Note: the PDK is modified. The flow below ran on IHP SG13G2 with a modified .lib file, in which the cells' delays, pin capacitances and power were randomly rescaled. The results are therefore not those of the original IHP SG13G2. The other PDK files (.lef, .gds, wire RC) are unchanged.

$ cat src/rtl/wb_pkg.sv
// Write-back stage shared constants: source-select codes and load funct3 codes.
package wb_pkg;

  // Write-back source select
  localparam logic [1:0] WB_SEL_ALU = 2'b00;
  localparam logic [1:0] WB_SEL_MEM = 2'b01;
  localparam logic [1:0] WB_SEL_PC4 = 2'b10;
  localparam logic [1:0] WB_SEL_CSR = 2'b11;

  // Load funct3 encodings
  localparam logic [2:0] LOAD_LB  = 3'b000;
  localparam logic [2:0] LOAD_LH  = 3'b001;
  localparam logic [2:0] LOAD_LW  = 3'b010;
  localparam logic [2:0] LOAD_LBU = 3'b100;
  localparam logic [2:0] LOAD_LHU = 3'b101;

endpackage

$ cat src/rtl/wb_stage_load_align.sv
// Load alignment and extension: picks the addressed byte/halfword out of the
// raw load word and sign- or zero-extends it to XLEN. Purely combinational.
module load_align
  import wb_pkg::*;
#(
  parameter int XLEN = 32
) (
  input  logic [XLEN-1:0] mem_data,
  input  logic [2:0]      funct3,
  input  logic [1:0]      addr_lo,
  output logic [XLEN-1:0] result
);

  logic [7:0]  byte_s;
  logic [15:0] half_s;

  // Extract the addressed byte and halfword; addr_lo[0] is ignored for halfwords
  always_comb begin
    byte_s = 8'h00;
    case (addr_lo)
      2'd0:    byte_s = mem_data[7:0];
      2'd1:    byte_s = mem_data[15:8];
      2'd2:    byte_s = mem_data[23:16];
      2'd3:    byte_s = mem_data[31:24];
      default: byte_s = mem_data[7:0];
    endcase
    if (addr_lo[1]) begin
      half_s = mem_data[31:16];
    end else begin
      half_s = mem_data[15:0];
    end
  end

  // Extend to full width according to the load type; unknown codes pass the word through
  always_comb begin
    result = mem_data;
    case (funct3)
      LOAD_LB:  result = {{(XLEN-8){byte_s[7]}}, byte_s};
      LOAD_LBU: result = {{(XLEN-8){1'b0}}, byte_s};
      LOAD_LH:  result = {{(XLEN-16){half_s[15]}}, half_s};
      LOAD_LHU: result = {{(XLEN-16){1'b0}}, half_s};
      LOAD_LW:  result = mem_data;
      default:  result = mem_data;
    endcase
  end

endmodule

$ cat src/rtl/wb_stage.sv
// MEM/WB pipeline register: selects the write-back source, drives the
// register-file write port and counts retired instructions.
module wb_stage
  import wb_pkg::*;
#(
  parameter int XLEN       = 32,
  parameter int REG_ADDR_W = 5,
  parameter int CNT_W      = 64
) (
  input  logic                  clk,
  input  logic                  rst,
  input  logic                  in_valid,
  input  logic                  in_rf_we,
  input  logic [REG_ADDR_W-1:0] in_rd,
  input  logic [1:0]            in_wb_sel,
  input  logic [XLEN-1:0]       in_alu_result,
  input  logic [XLEN-1:0]       in_mem_data,
  input  logic [2:0]            in_load_funct3,
  input  logic [1:0]            in_addr_lo,
  input  logic [XLEN-1:0]       in_pc_plus4,
  input  logic [XLEN-1:0]       in_csr_rdata,
  input  logic                  stall,
  input  logic                  flush,
  output logic                  rf_we,
  output logic [REG_ADDR_W-1:0] rf_waddr,
  output logic [XLEN-1:0]       rf_wdata,
  output logic                  wb_valid,
  output logic [CNT_W-1:0]      instret
);

  logic [XLEN-1:0]       load_data_s;
  logic [XLEN-1:0]       wb_data_s;
  logic                  rf_we_r;
  logic [REG_ADDR_W-1:0] rf_waddr_r;
  logic [XLEN-1:0]       rf_wdata_r;
  logic                  wb_valid_r;
  logic [CNT_W-1:0]      instret_r;

  load_align #(.XLEN(XLEN)) u_load_align (
    .mem_data (in_mem_data),
    .funct3   (in_load_funct3),
    .addr_lo  (in_addr_lo),
    .result   (load_data_s)
  );

  // Write-back source mux
  always_comb begin
    wb_data_s = in_alu_result;
    case (in_wb_sel)
      WB_SEL_ALU: wb_data_s = in_alu_result;
      WB_SEL_MEM: wb_data_s = load_data_s;
      WB_SEL_PC4: wb_data_s = in_pc_plus4;
      WB_SEL_CSR: wb_data_s = in_csr_rdata;
      default:    wb_data_s = in_alu_result;
    endcase
  end

  // Pipeline register and retire counter; flush beats stall beats capture
  always_ff @(posedge clk or posedge rst) begin
    if (rst) begin
      rf_we_r    <= 1'b0;
      rf_waddr_r <= {REG_ADDR_W{1'b0}};
      rf_wdata_r <= {XLEN{1'b0}};
      wb_valid_r <= 1'b0;
      instret_r  <= {CNT_W{1'b0}};
    end else if (flush) begin
      rf_we_r    <= 1'b0;
      rf_waddr_r <= {REG_ADDR_W{1'b0}};
      rf_wdata_r <= {XLEN{1'b0}};
      wb_valid_r <= 1'b0;
    end else if (stall) begin
      // Held instruction already wrote once; suppress a repeat write
      rf_we_r <= 1'b0;
    end else begin
      wb_valid_r <= in_valid;
      rf_we_r    <= in_valid & in_rf_we & (in_rd != {REG_ADDR_W{1'b0}});
      rf_waddr_r <= in_rd;
      rf_wdata_r <= wb_data_s;
      if (in_valid) begin
        instret_r <= instret_r + {{(CNT_W-1){1'b0}}, 1'b1};
      end else begin
        instret_r <= instret_r;
      end
    end
  end

  assign rf_we    = rf_we_r;
  assign rf_waddr = rf_waddr_r;
  assign rf_wdata = rf_wdata_r;
  assign wb_valid = wb_valid_r;
  assign instret  = instret_r;

endmodule
$ cat config.mk
export PLATFORM = ihp-sg13g2
export DESIGN_NAME = wb_stage
export DESIGN_NICKNAME = d
export VERILOG_FILES = /design/src/rtl/wb_pkg.sv /design/src/rtl/wb_stage_load_align.sv /design/src/rtl/wb_stage.sv
export SDC_FILE = /design/constraint.sdc
export NUM_CORES = 1
export LEC_CHECK = 0
export BUFFER_PORTS_ARGS = -buffer_cell sg13g2_buf_2
export CAP_MARGIN = 20
export CORE_MARGIN = 20
export CORE_UTILIZATION = 51
export DETAILED_ROUTE_END_ITERATION = 8
export LIB_FILES = /design/modified/sg13g2_stdcell_typ_1p20V_25C.lib
export PLACE_DENSITY = 0.93
export SYNTH_ARGS = -nofsm -noshare
export SYNTH_HDL_FRONTEND = slang
export SYNTH_SLANG_ARGS = --single-unit
$ cat constraint.sdc
create_clock -name clk -period 3.8 [get_ports clk]
set_input_delay 0.57 -clock clk [delete_from_list [all_inputs] [get_ports clk]]
set_output_delay 0.57 -clock clk [all_outputs]
set_load 0.005 [all_outputs]
$ cat ihp-sg13g2_excerpts/config.mk
# Some lines of ihp-sg13g2/config.mk
# A value set with ?= is a default, which the design's own settings replace.
export DONT_USE_CELLS += \
sg13g2_lgcp_1 \
sg13g2_sighold \
sg13g2_slgcp_1 \
sg13g2_dfrbp_2
export IO_PLACER_V ?= Metal2
export IO_PLACER_H ?= Metal3
export MIN_ROUTING_LAYER    ?= Metal2
export MAX_ROUTING_LAYER    ?= Metal5
$ cat ihp-sg13g2_excerpts/tech.lef
# Some lines of ihp-sg13g2/lef/sg13g2_tech.lef
LAYER Metal2
  TYPE ROUTING ;
  DIRECTION VERTICAL ;
  PITCH 0.48 ;
  WIDTH 0.20 ;
END Metal2
LAYER Metal3
  TYPE ROUTING ;
  DIRECTION HORIZONTAL ;
  PITCH 0.42 ;
  WIDTH 0.20 ;
END Metal3
LAYER Metal4
  TYPE ROUTING ;
  DIRECTION VERTICAL ;
  PITCH 0.48 ;
  WIDTH 0.20 ;
END Metal4
LAYER Metal5
  TYPE ROUTING ;
  DIRECTION HORIZONTAL ;
  PITCH 0.42 ;
  WIDTH 0.20 ;
END Metal5
# Some lines of ihp-sg13g2/lef/sg13g2_stdcell.lef
SITE CoreSite
  CLASS CORE ;
  SIZE 0.48 BY 3.78 ;
END CoreSite
$ cat ihp-sg13g2_excerpts/setRC.tcl
# Some lines of ihp-sg13g2/setRC.tcl
# Resistance in kohm and capacitance in pF, per um of wire. Final timing uses extracted values instead.
set_layer_rc -layer Metal2 -resistance 2.53519E-03 -capacitance 1.69121E-04
set_layer_rc -layer Metal3 -resistance 1.54329E-03 -capacitance 1.82832E-04
set_layer_rc -layer Metal4 -resistance 6.31424E-04 -capacitance 1.66454E-04
set_layer_rc -layer Metal5 -resistance 6.84051E-04 -capacitance 8.57431E-05
set_wire_rc -signal -resistance 2.07259E-03 -capacitance 1.73072E-04
set_wire_rc -clock -resistance 2.48603E-03 -capacitance 1.44812E-04
$ cat ihp-sg13g2_excerpts/modified/cells.lib
/* modified .lib (not the original values) */
/* Excerpt of the modified library that the flow read. Cells: for some kinds of gate, the type with
   the most total area after synthesis (run 1). Some cells of the worst setup path after layout (run
   1) are included. Some of that path's arcs have their delay table, with only the index points near
   the path's slews and loads. Where several tables fit an arc's edges, the slowest sets its delay;
   tables that set no delay on this path are left out. The other tables are samples, cut to their
   first index points. Other cells, attributes and tables are omitted. */
/* /design/modified/sg13g2_stdcell_typ_1p20V_25C.lib (modified) */
library (sg13g2_stdcell_typ_1p20V_25C) {
  delay_model : table_lookup;
  capacitive_load_unit (1,pf);
  leakage_power_unit : "1pW";
  time_unit : "1ns";
  voltage_unit : "1V";
  nom_voltage : 1.2;
  power_lut_template (POWER_7x7ds1) {
    variable_1 : input_transition_time;
    variable_2 : total_output_net_capacitance;
  }
  lu_table_template (TIMING_DELAY_7x7ds1) {
    variable_1 : input_net_transition;
    variable_2 : total_output_net_capacitance;
  }
  power_lut_template (passive_POWER_7x1ds1) {
    variable_1 : input_transition_time;
  }
  cell (sg13g2_a221oi_1) {
    area : 14.5152;
    cell_leakage_power : 243.098;
    pin (Y) {
      direction : "output";
      function : "!((A1*A2)+(B1*B2)+C1)";
      max_capacitance : 0.3;
      timing () {
        related_pin : "A1";
        timing_sense : negative_unate;
        timing_type : combinational;
        cell_rise (TIMING_DELAY_7x7ds1) {
          index_1 ("0.0186, 0.0966, 0.174");
          index_2 ("0.001, 0.0234, 0.039");
          values ( \
            "0.0864999, 0.248954, 0.360386", \
            "0.109461, 0.273618, 0.385328", \
            "0.125397, 0.29221, 0.404157" \
          );
        }
      }
      internal_power () {
        related_pin : "C1";
        rise_power (POWER_7x7ds1) {
          index_1 ("0.0186, 0.0966");
          index_2 ("0.001, 0.0234, 0.039");
          values ( \
            "0.00375613, 0.00407106, 0.00407211", \
            "0.00361172, 0.00383019, 0.00386505" \
          );
        }
      }
    }
    pin (A1) {
      direction : "input";
      capacitance : 0.00314454;
    }
    pin (A2) {
      direction : "input";
      capacitance : 0.00318262;
    }
    pin (B1) {
      direction : "input";
      capacitance : 0.0031;
    }
    pin (B2) {
      direction : "input";
      capacitance : 0.00320183;
    }
    pin (C1) {
      direction : "input";
      capacitance : 0.00302725;
    }
  }
  cell (sg13g2_and2_1) {
    area : 9.072;
    cell_leakage_power : 227.056;
    pin (X) {
      direction : "output";
      function : "(A*B)";
      max_capacitance : 0.3;
      timing () {
        related_pin : "A";
        timing_sense : positive_unate;
        timing_type : combinational;
        cell_rise (TIMING_DELAY_7x7ds1) {
          index_1 ("0.0186, 0.0966, 0.174");
          index_2 ("0.001, 0.0234");
          values ( \
            "0.0384525, 0.0783476", \
            "0.0571226, 0.0975821", \
            "0.0693744, 0.110313" \
          );
        }
      }
    }
    pin (A) {
      direction : "input";
      capacitance : 0.00376299;
    }
    pin (B) {
      direction : "input";
      capacitance : 0.00375346;
    }
  }
  cell (sg13g2_buf_1) {
    area : 7.2576;
    cell_leakage_power : 216.221;
    pin (X) {
      direction : "output";
      function : "A";
      max_capacitance : 0.3;
    }
    pin (A) {
      direction : "input";
      capacitance : 0.0026708;
    }
  }
  cell (sg13g2_buf_2) {
    area : 9.072;
    pin (X) {
      direction : "output";
      function : "A";
      max_capacitance : 0.6;
      timing () {
        related_pin : "A";
        timing_sense : positive_unate;
        timing_type : combinational;
        cell_fall (TIMING_DELAY_7x7ds1) {
          index_1 ("0.0186, 0.0966, 0.174");
          index_2 ("0.001, 0.0468");
          values ( \
            "0.0512801, 0.102957", \
            "0.0817561, 0.134525", \
            "0.101793, 0.156162" \
          );
        }
      }
    }
    pin (A) {
      direction : "input";
      capacitance : 0.00309073;
    }
  }
  cell (sg13g2_dfrbpq_1) {
    area : 48.9888;
    cell_leakage_power : 541.147;
    pin (Q) {
      direction : "output";
      function : "IQ";
      max_capacitance : 0.3;
      timing () {
        related_pin : "CLK";
        timing_sense : non_unate;
        timing_type : rising_edge;
        cell_rise (TIMING_DELAY_7x7ds1) {
          index_1 ("0.0186, 0.0966");
          index_2 ("0.001, 0.0234, 0.039");
          values ( \
            "0.101603, 0.144011, 0.172167", \
            "0.126024, 0.168806, 0.197037" \
          );
        }
      }
    }
    pin (CLK) {
      direction : "input";
      capacitance : 0.00387755;
      internal_power () {
        rise_power (passive_POWER_7x1ds1) {
          index_1 ("0.0186, 0.0966");
          values ( \
            "0.00927931, 0.00895482" \
          );
        }
      }
    }
    pin (D) {
      direction : "input";
      capacitance : 0.00198747;
    }
    pin (RESET_B) {
      direction : "input";
      capacitance : 0.00712132;
    }
    ff (IQ,IQN) {
      clear : "RESET_B'";
      clocked_on : "CLK";
      next_state : "D";
    }
  }
  cell (sg13g2_inv_1) {
    area : 5.4432;
    cell_leakage_power : 96.3949;
    pin (Y) {
      direction : "output";
      function : "!(A)";
      max_capacitance : 0.3;
      timing () {
        related_pin : "A";
        timing_sense : negative_unate;
        timing_type : combinational;
        cell_rise (TIMING_DELAY_7x7ds1) {
          index_1 ("0.0186, 0.0966, 0.174");
          index_2 ("0.001, 0.0234");
          values ( \
            "0.0197421, 0.081501", \
            "0.0382401, 0.122284", \
            "0.0474809, 0.154589" \
          );
        }
      }
    }
    pin (A) {
      direction : "input";
      capacitance : 0.00410045;
    }
  }
  cell (sg13g2_mux2_1) {
    area : 18.144;
    cell_leakage_power : 290.68;
    pin (X) {
      direction : "output";
      function : "(!S*A0)+(S*A1)";
      max_capacitance : 0.3;
      timing () {
        related_pin : "A0";
        timing_sense : positive_unate;
        timing_type : combinational;
        cell_rise (TIMING_DELAY_7x7ds1) {
          index_1 ("0.0186, 0.0966, 0.174");
          index_2 ("0.001, 0.0234");
          values ( \
            "0.0598771, 0.1134", \
            "0.0867929, 0.140568", \
            "0.105109, 0.159561" \
          );
        }
      }
    }
    pin (A0) {
      direction : "input";
      capacitance : 0.00266933;
    }
    pin (A1) {
      direction : "input";
      capacitance : 0.00276923;
    }
    pin (S) {
      direction : "input";
      capacitance : 0.0048483;
    }
  }
  cell (sg13g2_nand2_1) {
    area : 7.2576;
    cell_leakage_power : 148.679;
    pin (Y) {
      direction : "output";
      function : "!(A*B)";
      max_capacitance : 0.3;
    }
    pin (A) {
      direction : "input";
      capacitance : 0.00285707;
    }
    pin (B) {
      direction : "input";
      capacitance : 0.00294834;
    }
  }
  cell (sg13g2_nand2b_2) {
    area : 14.5152;
    pin (Y) {
      direction : "output";
      function : "!(!A_N*B)";
      max_capacitance : 0.6;
      timing () {
        related_pin : "A_N";
        timing_sense : positive_unate;
        timing_type : combinational;
        cell_fall (TIMING_DELAY_7x7ds1) {
          index_1 ("0.0186, 0.0966, 0.174");
          index_2 ("0.001, 0.0468");
          values ( \
            "0.0766344, 0.171292", \
            "0.111372, 0.206234", \
            "0.13517, 0.2312" \
          );
        }
      }
    }
    pin (A_N) {
      direction : "input";
      capacitance : 0.00217768;
    }
    pin (B) {
      direction : "input";
      capacitance : 0.0055595;
    }
  }
  cell (sg13g2_nand4_1) {
    area : 10.8864;
    pin (Y) {
      direction : "output";
      function : "!(A*B*C*D)";
      max_capacitance : 0.3;
      timing () {
        related_pin : "A";
        timing_sense : negative_unate;
        timing_type : combinational;
        cell_fall (TIMING_DELAY_7x7ds1) {
          index_1 ("0.0966, 0.174, 0.3294");
          index_2 ("0.0234, 0.039");
          values ( \
            "0.245246, 0.357143", \
            "0.275498, 0.3881", \
            "0.33017, 0.448373" \
          );
        }
      }
    }
    pin (A) {
      direction : "input";
      capacitance : 0.00284232;
    }
    pin (B) {
      direction : "input";
      capacitance : 0.00298024;
    }
    pin (C) {
      direction : "input";
      capacitance : 0.00299878;
    }
    pin (D) {
      direction : "input";
      capacitance : 0.00296935;
    }
  }
  cell (sg13g2_nor2_1) {
    area : 7.2576;
    pin (Y) {
      direction : "output";
      function : "!(A+B)";
      max_capacitance : 0.3;
      timing () {
        related_pin : "A";
        timing_sense : negative_unate;
        timing_type : combinational;
        cell_rise (TIMING_DELAY_7x7ds1) {
          index_1 ("0.3294, 0.6408, 1.263");
          index_2 ("0.001, 0.0234");
          values ( \
            "0.0866684, 0.256647", \
            "0.104119, 0.326354", \
            "0.127404, 0.425644" \
          );
        }
      }
    }
    pin (A) {
      direction : "input";
      capacitance : 0.00310149;
    }
    pin (B) {
      direction : "input";
      capacitance : 0.00297744;
    }
  }
  cell (sg13g2_nor2b_1) {
    area : 9.072;
    cell_leakage_power : 138.073;
    pin (Y) {
      direction : "output";
      function : "!(A+!B_N)";
      max_capacitance : 0.3;
    }
    pin (A) {
      direction : "input";
      capacitance : 0.00298195;
    }
    pin (B_N) {
      direction : "input";
      capacitance : 0.00231125;
    }
  }
  cell (sg13g2_nor4_2) {
    area : 21.7728;
    pin (Y) {
      direction : "output";
      function : "!(A+B+C+D)";
      max_capacitance : 0.6;
      timing () {
        related_pin : "B";
        timing_sense : negative_unate;
        timing_type : combinational;
        cell_rise (TIMING_DELAY_7x7ds1) {
          index_1 ("0.0186, 0.0966, 0.174");
          index_2 ("0.001, 0.0468, 0.078");
          values ( \
            "0.0978898, 0.350712, 0.520465", \
            "0.12123, 0.375275, 0.545368", \
            "0.136421, 0.394811, 0.565263" \
          );
        }
      }
    }
    pin (A) {
      direction : "input";
      capacitance : 0.00587406;
    }
    pin (B) {
      direction : "input";
      capacitance : 0.0058315;
    }
    pin (C) {
      direction : "input";
      capacitance : 0.0057855;
    }
    pin (D) {
      direction : "input";
      capacitance : 0.00564465;
    }
  }
  cell (sg13g2_o21ai_1) {
    area : 9.072;
    cell_leakage_power : 146.902;
    pin (Y) {
      direction : "output";
      function : "!((A1+A2)*B1)";
      max_capacitance : 0.3;
      timing () {
        related_pin : "A1";
        timing_sense : negative_unate;
        timing_type : combinational;
        cell_rise (TIMING_DELAY_7x7ds1) {
          index_1 ("0.0186, 0.0966");
          index_2 ("0.001, 0.0234");
          values ( \
            "0.0441154, 0.147594", \
            "0.0629299, 0.168981" \
          );
        }
      }
    }
    pin (A1) {
      direction : "input";
      capacitance : 0.00404586;
    }
    pin (A2) {
      direction : "input";
      capacitance : 0.00400872;
    }
    pin (B1) {
      direction : "input";
      capacitance : 0.00385156;
    }
  }
  cell (sg13g2_or4_1) {
    area : 14.5152;
    cell_leakage_power : 223.396;
    pin (X) {
      direction : "output";
      function : "(A+B+C+D)";
      max_capacitance : 0.3;
      timing () {
        related_pin : "B";
        timing_sense : positive_unate;
        timing_type : combinational;
        cell_fall (TIMING_DELAY_7x7ds1) {
          index_1 ("0.0186, 0.0966");
          index_2 ("0.0234, 0.039");
          values ( \
            "0.206559, 0.238311", \
            "0.227105, 0.258996" \
          );
        }
      }
    }
    pin (A) {
      direction : "input";
      capacitance : 0.00336421;
    }
    pin (B) {
      direction : "input";
      capacitance : 0.0032463;
    }
    pin (C) {
      direction : "input";
      capacitance : 0.00320371;
    }
    pin (D) {
      direction : "input";
      capacitance : 0.00309698;
    }
  }
  cell (sg13g2_xnor2_1) {
    area : 14.5152;
    cell_leakage_power : 280.464;
    pin (Y) {
      direction : "output";
      function : "!(A^B)";
      max_capacitance : 0.3;
      internal_power () {
        related_pin : "B";
        rise_power (POWER_7x7ds1) {
          index_1 ("0.0186, 0.0966, 0.174");
          index_2 ("0.001, 0.0234, 0.039");
          values ( \
            "0.00692055, 0.00689179, 0.00673478", \
            "0.0066272, 0.00676435, 0.00673102", \
            "0.00663205, 0.00677648, 0.00672864" \
          );
        }
      }
    }
    pin (A) {
      direction : "input";
      capacitance : 0.00668993;
    }
    pin (B) {
      direction : "input";
      capacitance : 0.00605509;
    }
  }
  cell (sg13g2_xor2_1) {
    area : 14.5152;
    pin (X) {
      direction : "output";
      function : "(A^B)";
      max_capacitance : 0.3;
      timing () {
        related_pin : "B";
        timing_sense : positive_unate;
        timing_type : combinational;
        when : "!A";
        cell_rise (TIMING_DELAY_7x7ds1) {
          index_1 ("0.0186, 0.0966, 0.174");
          index_2 ("0.001, 0.0234");
          values ( \
            "0.0643786, 0.174878", \
            "0.0913114, 0.203679", \
            "0.109622, 0.222055" \
          );
        }
      }
    }
    pin (A) {
      direction : "input";
      capacitance : 0.00683687;
    }
    pin (B) {
      direction : "input";
      capacitance : 0.00611138;
    }
  }
}
(results with the modified .lib)
# The excerpt's cells in the synthesized netlist (run 1)
[synth_cell_usage]
columns = ["cell_type", "n", "area_um2"]
rows = [
  ["dfrbpq_1", 103, 5045.8],
  ["a221oi_1", 58, 841.9],
  ["xnor2_1", 42, 609.6],
  ["mux2_1", 28, 508.0],
  ["o21ai_1", 50, 453.6],
  ["nand2_1", 48, 348.4],
  ["xor2_1", 22, 319.3],
  ["inv_1", 50, 272.2],
  ["buf_1", 36, 261.3],
  ["and2_1", 23, 208.7],
  ["nor2b_1", 19, 172.4],
  ["nand4_1", 14, 152.4],
  ["nor2_1", 18, 130.6],
  ["nor4_2", 3, 65.3],
  ["or4_1", 2, 29.0],
  ["buf_2", 3, 27.2],
  ["nand2b_2", 1, 14.5],
  ["types not in the excerpt (15)", 108, 1159.1],
  ["total", 628, 10619.3],
]

# Cell delays on the worst setup path of the routed design (run 1)
# Loads are pin plus wire capacitance. Wire resistance can move a delay away from a plain table lookup.
[layout_path_start]
path_kind = "input to register"
input_arrival_ns = 0.5700
[layout_path_arcs]
columns = ["cell_type", "arc", "edge_in_out", "input_wire_delay_ns", "in_slew_ns", "output_load_pF", "arc_delay_ns", "out_arrival_ns"]
rows = [
  ["buf_2", "A to X", "fall to fall", 0.0000, 0.0001, 0.0196, 0.0648, 0.6349],
  ["nand2b_2", "A_N to Y", "fall to fall", 0.0001, 0.0347, 0.0220, 0.1271, 0.7621],
  ["or4_1", "B to X", "fall to fall", 0.0002, 0.0704, 0.0319, 0.2372, 0.9995],
  ["nor4_2", "B to Y", "fall to rise", 0.0008, 0.0993, 0.0286, 0.2744, 1.2748],
  ["nand4_1", "A to Y", "rise to fall", 0.0006, 0.2717, 0.0367, 0.4089, 1.6842],
  ["nor2_1", "A to Y", "fall to rise", 0.0004, 0.3972, 0.0125, 0.1837, 1.8684],
  ["xor2_1", "B to X", "rise to rise", 0.0002, 0.1490, 0.0087, 0.1424, 2.0110],
]
[layout_path_end]
arrival_time_ns = 2.0111
t_required_ns = 3.9735
setup_slack_ns = 1.9624

(results with the modified .lib)
==> reports/qor.csv, run 1 <==
metric,value,unit
Synth area leaders,"dfrbpq_1 (48%), a221oi_1 (7.9%), xnor2_1 (5.7%)",
sw frac,0.225,
Total Routing Usage GR,0.107,
Final period util,0.484,
grt ovf,0,
Slew @ Worst Pin,397,ps
Multi-input gate area,4920,sq um
clock skew,4.08,ps
register area share after synthesis,0.475,
Fin Hold WS,200,ps
synthesized area per cell,16.9,sq um
final hold violation count,0,
hold_buf cts,0,
total number of vias,5556,
DRC viols,0,
Setup crit start kind,input pin,
"non-filler cells, final",926,
Die Ht,184,um
Root Driver,buf_8,
CP cell instances,buf_2 > nand2b_2 > or4_1 > nor4_2 > nand4_1 > nor2_1 > xor2_1,
post-synthesis cell count,628,
WP data arrival,2010,ps
initial drt markers,414,
TritonCTS clock tree,built,
Hold Path Class,reg -> reg,
outcome,"finished, violations left",
I/O Pins,249,
Final TNS setup,0,ps
Tmin final,1840,ps
core area,20100,sq um
part of the power in combinational logic,0.104,
sequential cell area,5050,sq um
flop-to-flop setup slack,2250,ps
final WL,27.5,mm
Fmax achieved,0.544,GHz
# setup viols final,0,
crit path max fanout,7,
Power Density,178,nW/um^2
drt pass-1 iters,4,
Flop pwr share,0.533,
crit path capture type,register,
fillers,940,
detailed-placement wirelength estimate,23.2,mm
vias in the first global route,5583,
Setup CP Type,in -> reg,
die width,184,um
Via density,6.00,
Num CTS Buffers,17,
max incr delay on CP,410,ps
post-synthesis net count,774,
failing checks,fanout limit,
ant diodes,0,
Final Instance Area,13800,sq um
GP Congestion,0.644,
Internal,1.90,mW
"Clk Latency, worst-skew pair",260,ps
Initial Util,0.527,
die area,34000,sq um
number of max-cap violations,0,
CP top delay family,simple AND/OR/NAND/NOR gates,
max-fanout violation count,1,
Pins Over Slew Limit,0,
global-route wire length before repair,40.7,mm
unrepaired setup endpoints after global routing,no,
PortBufs,248,
CTS resizes,0,
Yosys top cell by area,dfrbpq_1,
max_slew headroom,0.842,
share of the synthesized area in the top cell type,0.475,
Buf/Inv on CP,1,
warnings from Yosys,1,
Clock Power Share,0.363,
Net Sw Power,0.552,mW
Post CTS Setup Buffer Count,0,
Worst VDD drop,2.30,mV
"Req. time, crit path",3970,ps
CTS sink cnt,103,
Post-Synthesis Cell Area,10600,sq um
Synth cell types,32,
DR WL/cell,29.7,um
Detail Route Antenna Nets,0,
H-tree depth,4,
clk buf depth,2,
pin count of the biggest net entering global routing,17,
dpl cell area,13000,sq um
Seq cells post-synth,103,
area grow syn2layout,29.6,%
Nets,1065,
share of post-route cells with drive strength above 1,0.294,
TAP cells,0,
row cnt,37,
DP Cell Count,900,
clock slew at reported path FFs,30,ps
Slowest cell on crit path,nand4_1,
Pleak,628,nW
initial antenna violation count,0,
==> final cells by class <==
type	count	area share
Multi-Input combinational cell	432	0.357
Clock buffer	17	0.0544
Clock inverter	9	0.00356
Timing Repair Buffer	315	0.199
Sequential cell	103	0.366
Inverter	50	0.0198
==> worst paths after layout <==
check | from | depth (start not counted) | end
worst max-delay path | stall | 7 | instret[56]
worst min-delay path | instret[3] | 1 | instret[3]
worst max register to register | instret[0] | 6 | instret[56]
worst min register to register | instret[3] | 1 | instret[3]
max in group asynchronous | rst | 6 | instret[52]
min in group asynchronous | rst | 2 | rf_wdata[26]
==> per-stage QoR <==
stage	worst slack (ps)	power (mW)	utilization
detailed placement	1760	1.57	0.644
global route	1850	2.53	0.684
finish	1960	2.45	0.684
global placement	1850	1.56	0.644
CTS	2010	2.46	0.684
floorplan	874	1.45	-
==> per-layer routing <==
layer | vias up | wire (um) | global-route usage
Metal3 | 155 | 12600 | 0.172
Metal4 | 0 | 778 | 0
Metal1 | 2882 | - | -
Metal2 | 2519 | 14100 | 0.267
Metal5 | - | 0 | 0
==> cell usage in the layout, fill, tap and decap left out <==
cell / count
buf_2: 248
dfrbpq_1: 103
buf_1: 67
inv_1: 59
a221oi_1: 58
o21ai_1: 50
nand2_1: 48
xnor2_1: 42
mux2_1: 28
a21oi_1: 27
and2_1: 23
xor2_1: 22
nand3_1: 19
nor2b_1: 19
nor2_1: 18
buf_16: 16
nand2b_1: 14
nand4_1: 14
nor3_1: 9
and3_1: 9
a22oi_1: 9
a21o_1: 8
nor4_2: 3
nor3_2: 3
nor4_1: 2
or4_1: 2
and4_1: 2
nand2b_2: 1
or2_1: 1
or3_1: 1
buf_8: 1
==> cell usage after synthesis <==
cell type,count
dfrbpq_1,103
a221oi_1,58
inv_1,50
o21ai_1,50
nand2_1,48
xnor2_1,42
buf_1,36
mux2_1,28
a21oi_1,27
and2_1,23
xor2_1,22
nand3_1,19
nor2b_1,19
nor2_1,18
nand2b_1,14
nand4_1,14
a22oi_1,9
and3_1,9
nor3_1,9
a21o_1,8
buf_2,3
nor3_2,3
nor4_2,3
and4_1,2
buf_4,2
nor4_1,2
or4_1,2
buf_16,1
buf_8,1
nand2b_2,1
or2_1,1
or3_1,1
==> state kept, by name, indices dropped and copies added, names as in the netlist <==
| signal | count |
|---|---|
| rf_waddr | 5 |
| rf_wdata | 32 |
| rf_we | 1 |
| instret | 64 |
| wb_valid | 1 |
==> cells by family (layout without fill, tap and decap cells) <==
group,after synthesis,in the layout,synth area share
AOI/OAI and AO/OA,152,152,0.164
xor gates and xnor gates,64,64,0.0875
buffers and inverters,93,391,0.0620
DFF,103,103,0.475
muxes,28,28,0.0478
and+or+nand+nor,188,188,0.164
==> power by group through the flow <==
stage               clock network [mW]  registers (mW)  logic (mW)
floorplan                            0            1.32       0.126
global placement                     0            1.31       0.246
detailed placement                   0            1.31       0.253
CTS                              0.904            1.31       0.254
global route                     0.939            1.31       0.278
finish                           0.890            1.31       0.255
Power figures use the tool's default switching activity.
==> inputs of run 2 (changes only) <==
CORE_UTILIZATION = 46   (was 51)
PLACE_DENSITY = 0.88   (was 0.93)
clock period = 1.52 ns   (was 3.8 ns; I/O delays follow)
(results with the modified .lib)
==> reports/qor.csv, run 2 (same netlist as run 1, synthesis figures left out) <==
metric,value,unit,change
Num CTS Buffers,17,,unchanged
clock slew at reported path FFs,30,ps,about the same
WP data arrival,1460,ps,-550 ps
share of post-route cells with drive strength above 1,0.296,,+0.00189
Detail Route Antenna Nets,0,,unchanged
# setup viols final,0,,unchanged
Pleak,766,nW,+22%
Final TNS setup,0,ps,unchanged
DP Cell Count,911,,+1.2%
vias in the first global route,5724,,+2.5%
drt pass-1 iters,4,,unchanged
Nets,1076,,+1.0%
clock skew,13.7,ps,+9.61 ps
max-fanout violation count,1,,unchanged
unrepaired setup endpoints after global routing,no,,
total power,6.13,mW,+150%
die width,192,um,+4.1%
Setup WS post-layout,239,ps,-1720 ps
Pins Over Slew Limit,0,,unchanged
total number of vias,5576,,+0.36%
initial antenna violation count,0,,unchanged
Final Instance Area,13900,sq um,+0.65%
fillers,1136,,+21%
I/O Pins,249,,unchanged
grt ovf,0,,unchanged
core area,22400,sq um,+11%
final core occ,0.620,,-0.0639
"Req. time, crit path",1700,ps,-2270 ps
global-route wire length before repair,41.1,mm,+0.94%
Fmax achieved,0.781,GHz,
area grow syn2layout,30.5,%,
crit path capture type,register,,
detailed-placement wirelength estimate,23.1,mm,-0.56%
max reg flops,64,,unchanged
dpl cell area,13100,sq um,+0.69%
Total Routing Usage GR,0.100,,-0.00657
most frequent cells in the layout,"buf_2 (252), dfrbpq_1 (103), buf_1 (74)",,
CTS resizes,0,,unchanged
final hold violation count,0,,unchanged
Root Driver,buf_8,,
hold_buf cts,0,,unchanged
ant diodes,0,,unchanged
Via density,5.95,,-0.82%
final WL,27.7,mm,+0.72%
"most common cell after layout, fill and taps aside",buf_2,,
CTS sink cnt,103,,unchanged
Setup crit start kind,register,,
"Clk Latency, worst-skew pair",270,ps,about the same
clk buf depth,2,,unchanged
Place WS,68.0,ps,-1690 ps
Setup CP Type,reg -> reg,,
Tmin final,1280,ps,
die area,36800,sq um,+8.5%
Die Ht,192,um,+4.1%
Power Density,443,nW/um^2,+150%
crit path max fanout,8,,+1
PortBufs,248,,unchanged
number of max-cap violations,0,,unchanged
TritonCTS clock tree,built,,
failing checks,fanout limit,,
DR WL/cell,29.6,um,-0.46%
Final period util,0.842,,
Hold Path Class,in -> reg,,
pin count of the biggest net entering global routing,17,,unchanged
row cnt,39,,+5.4%
Fin Hold WS,81.7,ps,-119 ps
max_slew headroom,0.855,,+0.0133
GP Congestion,0.647,,+0.45%
Worst VDD drop,8.14,mV,+250%
DRC viols,0,,unchanged
outcome,"finished, violations left",,
TAP cells,0,,unchanged
Post CTS Setup Buffer Count,0,,unchanged
Slew @ Worst Pin,364,ps,-33.3 ps
Initial Util,0.475,,-0.0524
"non-filler cells, final",937,,+1.2%
initial drt markers,393,,-5.1%
H-tree depth,4,,unchanged
[run 2: cell types whose count changed in the layout (fill, tap and decap cells not counted)]
cell / delta
inv_1: -1
buf_2: +4
inv_2: +1
buf_1: +7
[run 2: routing by layer]
layer	routed length [um]	track usage
Metal5	0	0
Metal4	733	0.00134
Metal3	12700	0.162
Metal2	14400	0.248
[run 2: final cells by class]
cell class,count,area (sq um),share of cell area
Clock buffer,17,749,0.0541
Clock inverter,9,49.0,0.00354
Inverter,50,274,0.0198
Multi-Input combinational cell,432,4920,0.355
Sequential cell,103,5050,0.364
Timing Repair Buffer,326,2820,0.204
[run 2: final timing paths]
check                             from          end  slack (ps)  depth (start not counted)
setup / recovery           instret[22]  instret[41]         240                          8
hold / removal                in_rf_we        rf_we          80                          2
setup reg to reg           instret[22]  instret[41]         240                          8
hold reg to reg            instret[63]  instret[63]         190                          1
max in group asynchronous          rst  instret[61]         860                          4
min in group asynchronous          rst  instret[52]         170                          2
[run 2: critical path: stages (launching register included)]
cell	delay [ps]
dfrbpq_1	150
nand2_1	150
nor3_1	170
nand2_1	130
nor4_2	140
buf_2	140
buf_1	130
nand3_1	100
xnor2_1	90
[run 2: power breakdown]
| part | total [mW] | internal [mW] | switching (mW) |
|---|---|---|---|
| Combinational | 0.636 | 0.270 | 0.366 |
| Clock | 2.23 | 1.27 | 0.957 |
| Sequential | 3.27 | 3.20 | 0.0664 |
| Total | 6.13 | 4.74 | 1.39 |
